**src/rtl/pipeline_consumer_checker.sv**
```systemverilog
// Sink-side checker for the dual-lane global-stall harness: verifies each lane's
// stride-2 sequence, counts traffic and errors, and drives the registered global stall.

// Beat semantics: a lane beat is taken only in a cycle where the registered
// global_stall is low. valid marks a checkable data word and flush marks a slot
// that consumes a sequence value. Both high is a protocol error handled as a flush.
// While global_stall is high, upstream holds its outputs frozen, so beats are ignored.

module pipeline_consumer_lane #(
    parameter bit PARITY = 1'b0
) (
    input  logic        clk,
    input  logic        reset,
    input  logic        accept_i,
    input  logic        valid_i,
    input  logic        flush_i,
    input  logic [31:0] data_i,
    output logic        locked_o,
    output logic        err_o,
    output logic [31:0] rx_count_o,
    output logic [15:0] flush_count_o,
    output logic [15:0] err_count_o,
    output logic        state_o
);

    typedef enum logic {
        UNLOCKED = 1'b0,
        LOCKED   = 1'b1
    } lane_state_t;

    lane_state_t state_q, state_d;
    logic [31:0] exp_q, exp_d;
    logic [31:0] rx_q, rx_d;
    logic [15:0] fl_q, fl_d;
    logic [15:0] ecnt_q, ecnt_d;
    logic        err_q, err_d;

    always_ff @(posedge clk) begin
        if (reset) begin
            state_q <= UNLOCKED;
            exp_q   <= '0;
            rx_q    <= '0;
            fl_q    <= '0;
            ecnt_q  <= '0;
            err_q   <= 1'b0;
        end else begin
            state_q <= state_d;
            exp_q   <= exp_d;
            rx_q    <= rx_d;
            fl_q    <= fl_d;
            ecnt_q  <= ecnt_d;
            err_q   <= err_d;
        end
    end

    always_comb begin
        state_d = state_q;
        exp_d   = exp_q;
        rx_d    = rx_q;
        fl_d    = fl_q;
        ecnt_d  = ecnt_q;
        err_d   = 1'b0;

        if (accept_i) begin
            if (flush_i) begin
                // A flushed slot still consumes one sequence value once locked.
                fl_d  = fl_q + 16'd1;
                err_d = valid_i;
                if (state_q == LOCKED) begin
                    exp_d = exp_q + 32'd2;
                end
            end else if (valid_i) begin
                rx_d = rx_q + 32'd1;
                if (state_q == UNLOCKED) begin
                    if (data_i[0] == PARITY) begin
                        exp_d   = data_i + 32'd2;
                        state_d = LOCKED;
                    end else begin
                        err_d = 1'b1;
                    end
                end else if (data_i == exp_q) begin
                    exp_d = exp_q + 32'd2;
                end else begin
                    // Resync on the observed value so one glitch gives one error.
                    err_d = 1'b1;
                    exp_d = data_i + 32'd2;
                end
            end
        end

        if (err_d && (ecnt_q != 16'hFFFF)) begin
            ecnt_d = ecnt_q + 16'd1;
        end
    end

    assign locked_o      = (state_q == LOCKED);
    assign err_o         = err_q;
    assign rx_count_o    = rx_q;
    assign flush_count_o = fl_q;
    assign err_count_o   = ecnt_q;
    assign state_o       = state_q;

endmodule

```
**config.mk**
```make
export PLATFORM = ihp-sg13g2
export DESIGN_NAME = pipeline_consumer_lane
export DESIGN_NICKNAME = d
export VERILOG_FILES = /design/src/rtl/pipeline_consumer_checker.sv
export SDC_FILE = /design/constraint.sdc
export NUM_CORES = 1
export LEC_CHECK = 0
export BUFFER_PORTS_ARGS = -buffer_cell sg13g2_buf_2
export CAP_MARGIN = 20
export CORE_MARGIN = 20
export CORE_UTILIZATION = 40
export CTS_CLUSTER_DIAMETER = 100
export DETAILED_ROUTE_END_ITERATION = 8
export SLEW_MARGIN = 30
export SYNTH_ARGS = -nofsm -noshare
export SYNTH_HDL_FRONTEND = slang
export SYNTH_SLANG_ARGS = --single-unit
```
**constraint.sdc**
```tcl
create_clock -name clk -period 1.85 [get_ports clk]
set_clock_uncertainty 0.2 [all_clocks]
set_input_delay 0.0925 -clock clk [delete_from_list [all_inputs] [get_ports clk]]
set_output_delay 0.0925 -clock clk [all_outputs]
set_load 0.01 [all_outputs]
```
* Yosys cells after proc, flatten, opt, wreduce, memory -nomap -nowiden
Cells that the tools add are included.
Cells by class: add/sub/neg operators 5, eq/ne operators 4, muxes and demuxes 14, bitwise gates (word level) 1, reduce and logical (&&, ||, !) cells 5
Operator list (count):
- 32-bit 2-to-1 mux | 6
- 32-bit by 2-bit adder with 32-bit output (second input constant) | 2
- 16-bit by 1-bit adder with 16-bit output (second input constant) | 2
- 32-bit by 1-bit adder with 32-bit output (second input constant) | 1
- 32-bit equality test | 1
- 16-bit inequality test (second input constant) | 1
- 1-bit 2-to-1 mux | 8
- 2-bit by 1-bit inequality test with 1-bit output (second input constant) | 2
- 4-bit AND reduction | 1
- 3-bit AND reduction | 1
- 2-bit AND reduction | 1
- 2-bit nonzero test | 1
- 1-bit logical AND | 1
- 1-bit inverter | 1
Word-level totals: bits in registers 98, output and inout port bits 67, logic and storage cells 35

* Logic depth before layout (Yosys ltp)
depth after elaboration 7, depth in mapped cells 10, mapped depth without buffers 7

* Worst setup path after synthesis
OpenSTA, ideal clock, no wires.
path kind flip-flop to flip-flop, start point register rx_q[0] (netlist: rx_count_o[0]), end point register rx_q[23] (netlist: rx_count_o[23]), library setup time 0.122 ns, data arrival time 1.404 ns, data required time 1.528 ns, setup slack 0.124 ns, cell stages (with the launch flop) 10, clock period less this slack 1.726 ns, path through dfrbpq_1 nand3_1 nor4_1 and4_1 buf_2 and4_1 buf_2 nand4_1 xor2_1 nor2_1
On the way: longest elaborated chain between the ends 1
Ends and longest elaborated chain:
- from (decl) | line 33 | logic [31:0] rx_q, rx_d;
- from (signal assigned) | line 49 | rx_q <= rx_d;
- 32-bit by 1-bit adder with 32-bit output | line 73 | rx_d = rx_q + 32'd1;
No other way between the ends. A chain may end at the register's enable or synchronous reset.

* Final worst setup path
start point input port data_i[13], end point register exp_q[23]
On the way: longest elaborated chain between the ends 5, elaborated cells between the ends (all ways) 7
Ends and longest elaborated chain:
- from (decl) | line 17 | input logic [31:0] data_i,
- 32-bit by 2-bit adder with 32-bit output or 32-bit equality test (tied branches) | line 76, 86, 81
- 32-bit 2-to-1 mux, on equally long branches | line 75, 81
- 32-bit 2-to-1 mux * | line 74 | if (state_q == UNLOCKED) begin
- 32-bit 2-to-1 mux * | line 72 | end else if (valid_i) begin
- 32-bit 2-to-1 mux * | line 65 | if (flush_i) begin
- to (signal assigned) | line 48 | exp_q <= exp_d;
- to (decl) | line 32 | logic [31:0] exp_q, exp_d;
Every way passes the cells marked *; elsewhere a longest branch is shown, timed or not. The select of a mux whose other input is x is not followed.

==> impl.org <==
** Clock tree
- Clock tree from TritonCTS :: done
- At the later pin of the worst-skew pair, clock insertion delay measures 0.31 ns.
- The longest clock path from root to sink contains 2 buffers.
- For this design, the sink count on the clock tree is 98.
- Clock transition at path regs :: 0.03 ns
- Number of buffers created by CTS :: 17
- The root buffer cell chosen for the clock tree is buf_8.
- The H-tree was split into 4 levels.

** Worst setup path
- Critical path arrival :: 1.77 ns
- Critical path class :: input port to flop
- In this run the worst path has a maximum fanout of 4.
- For the worst setup path, the data required time is 1.81 ns.
- The worst setup path is launched from an input port.
- STA classifies the critical path endpoint as a flop.

** GRT
- Global routing used ~7.7% of the available tracks across all layers.
- The initial antenna violation count was 0.
- First-pass GRT wire length :: 38300 µm
- The via count of the first global-routing pass was roughly 5.8k.
- Entering global routing, the biggest net connects 17 pins.
- Remaining global-route overflow :: 0

** Routing
- Before antenna repair, the detailed router went through 4 iterations.
- Post-DRT Antenna Nets :: 0
- The detailed router finished its first iteration with roughly 260 violations.
- After detailed routing, the number of vias per cell comes to 5.53.
- After detailed routing, the number of remaining DRC violations is 0.
- For this block, the routed nets add up to 25200 µm of wire.
- Summing over every cut layer, the via total after detailed routing is between 5k and 6k.
- Dividing the detail-routed wire length by the instance count gives between 20 and 25 µm.

** Timing
- For this run, the top clock speed supported by timing is roughly 550 MHz.
- Total Neg Setup Slack :: 0 ns
- In the finished design, the share of the clock period the worst path needs comes to a little over nine tenths.
- Final hold viol count :: 0
- Headroom to the max-slew limit came out at about nine tenths.
- Counting I/O delays and the setup requirement, the final critical path takes approximately 1.8 ns.
- Number of max-slew violations in the final report :: 0
- Setup violations remaining at the end of the flow were counted as 0.
- Max-fanout violation count :: 1
- For the pin with the worst max-slew slack, the measured transition is 0.288 ns.

** Placement
- Count of buffers inserted at the top-level ports :: 103
- Routability-driven placement finished with a final weighted congestion of 0.512.
- Detailed placement ended at an HPWL of 19000 µm.

** Floorplanning
- Die area :: approximately 0.044 mm²
- Number of well taps :: 0
- # IOs :: roughly 100
- Placement Rows :: 43
- Chip height :: 209 µm
- Once the floorplan was initialized, standard cells occupied 41.6% of the core.
- Standard cell core area :: approximately 0.027 mm²
- Die width :: approximately 210 µm

** Power and ir drop
- Total power divided by cell area :: 354 mW/mm²
- Leakage power :: 0.852 µW
- Register share of total power :: 55.3%
- Cell internal power was estimated by the tool at 4390 µW.
- Total net switching power :: 906 µW
- Power comes to 5290 µW.
- Share of power burned in the clock network :: 37.8%
- VDD sags by at most 13.5 mV.
- Net switching is 17.1% of the power.
- Combinational logic is responsible for 6.9% of the overall power.

** Yosys
- Synth unique cells :: 34
- Most used standard cell by instance count after synthesis :: dfrbpq_1
- Cell Area, Synth :: 0.0114 mm²
- Mean post-synth cell area :: between 15 and 20 µm²
- For this run, the number of Yosys warnings is 1.
- Counting flops and latches in the post-synthesis netlist gives 98.
- Most area-consuming cells after synthesis :: dfrbpq_1, xor2_1, nor2_1
- Post-synthesis cell count :: 741
- Area fraction of the dominant cell type after synthesis :: between 40% and 50%
- Counting instances in the post-synthesis netlist gives the leading cell types as dfrbpq_1, nor2_1, xor2_1.
- For this run, the leading register cell type out of synthesis is dfrbpq_1.
- For this run, the register share of the synthesized area comes to 42.1%.
- dfrbpq_1 takes more of the synthesized area than any other cell.

** Run status
- The flow ran to the end, but the final reports show violations.
- Violated checks :: max-fanout violations

** Finish
- Of the cells placed in the final design, the portion with a size suffix greater than 1 is approximately 16%.
- At the end of the flow, the number of nets in the layout was roughly 1.1k.
- Layout overhead on the synthesized area :: 31.4%
- Number of antenna diodes :: 0

** Min path
- Class of the tightest hold or removal check :: input port to flop

** Job
- The tool flagged a number of max-cap violations equal to 0.
==> final cells by class <==
cell class / instances / area (µm²)
Clock buffer: 17 / 749
Clock inverter: 14 / 76.2
Fill cell: 1562 / 12400
Inverter: 32 / 174
Multi-Input combinational cell: 556 / 6060
Sequential cell: 98 / 4810
Tie cell: 98 / 711
Timing Repair Buffer: 240 / 2390
==> metal layers <==
layer   wire length [µm]  track usage (%)
Metal2             13200             19.0
Metal5                 0                0
Metal3             11100             12.4
Metal4               921            0.103
==> state kept, by name, indices dropped and copies added (netlist names) <==
name           flops
locked_o           1
rx_count_o        32
exp_q             32
flush_count_o     16
err_count_o       16
err_o              1
==> power groups by stage <==
stage,Clock (µW),Combinational (µW),Sequential [µW]
final,2000,363,2930
after global routing,2120,398,2930
after CTS,2040,344,2930
after detailed placement,0,285,2960
after global placement,0,287,2950
after floorplan,0,176,2950
==> logic make-up after synthesis <==
group | synth area share (%)
AO/OA/AOI/OAI | 9.51
XOR/XNOR | 14.3
buffers and inverters | 5.88
flip-flops | 42.1
multiplexers | 1.75
other | 0.0637
AND/OR/NAND/NOR | 26.4
==> layout by cell type (no fill, tap or decap) <==
cell type	instances
a21o_1	11
a21oi_1	36
a221oi_1	17
a22oi_1	4
and2_1	25
and3_1	12
and4_1	12
and4_2	5
buf_1	76
buf_16	16
buf_2	117
buf_4	2
buf_8	3
dfrbpq_1	95
dfrbpq_2	3
dlygate4sd3_1	43
inv_1	46
mux2_1	11
nand2_1	55
nand2_2	4
nand2b_1	2
nand3_1	27
nand3b_1	1
nand4_1	34
nor2_1	95
nor2_2	2
nor2b_1	9
nor3_1	18
nor3_2	2
nor4_1	7
nor4_2	14
o21ai_1	36
or2_1	2
or3_1	2
or4_1	1
tiehi	98
xnor2_1	42
xor2_1	70
==> path summary, 6_finish.rpt <==
kind,startpoint,end,slack (ns),depth (start not counted)
max,data_i[13],exp_q[23],0.03,10
min,data_i[12],exp_q[13],0.07,6
max reg2reg,exp_q[12],exp_q[30],0.10,9
min reg2reg,exp_q[14],exp_q[14],0.11,2
==> worst max-delay path, cell delays in order <==
cell	delay, ns
dlygate4sd3_1	0.36
buf_2	0.13
and4_2	0.23
nand4_1	0.14
nor4_2	0.13
buf_2	0.14
nand4_1	0.16
xor2_1	0.14
and2_1	0.12
nor4_2	0.14
==> repair_timing <==
| action | CTS | global route |
|---|---|---|
| pin swaps | 2 | 14 |
| setup endpoints to repair | 9 | 31 |
| setup buffers | 3 | 12 |
| gates resized for setup | 0 | 30 |
| hold endpoints to repair | 47 | 0 |
| hold buffers | 43 | 0 |
==> metrics by stage <==
stage / area [µm²] / util, % / std cells / worst slack, ns / hold slack [ns]
finish: 15000 / 54.7 / 1055 / 0.0325 / 0.0660
global placement: 13100 / 47.9 / 966 / -0.0134 / 0.111
floorplan: 12100 / - / 838 / 0.124 / 0.0548
CTS: 14700 / 53.6 / 1043 / 0.0168 / 0.0549
global route: 15000 / 54.7 / 1055 / -0.0579 / 0.0772
detailed placement: 13100 / 47.9 / 966 / -0.0362 / 0.104
Note: power is estimated with default switching activity, not from simulation.
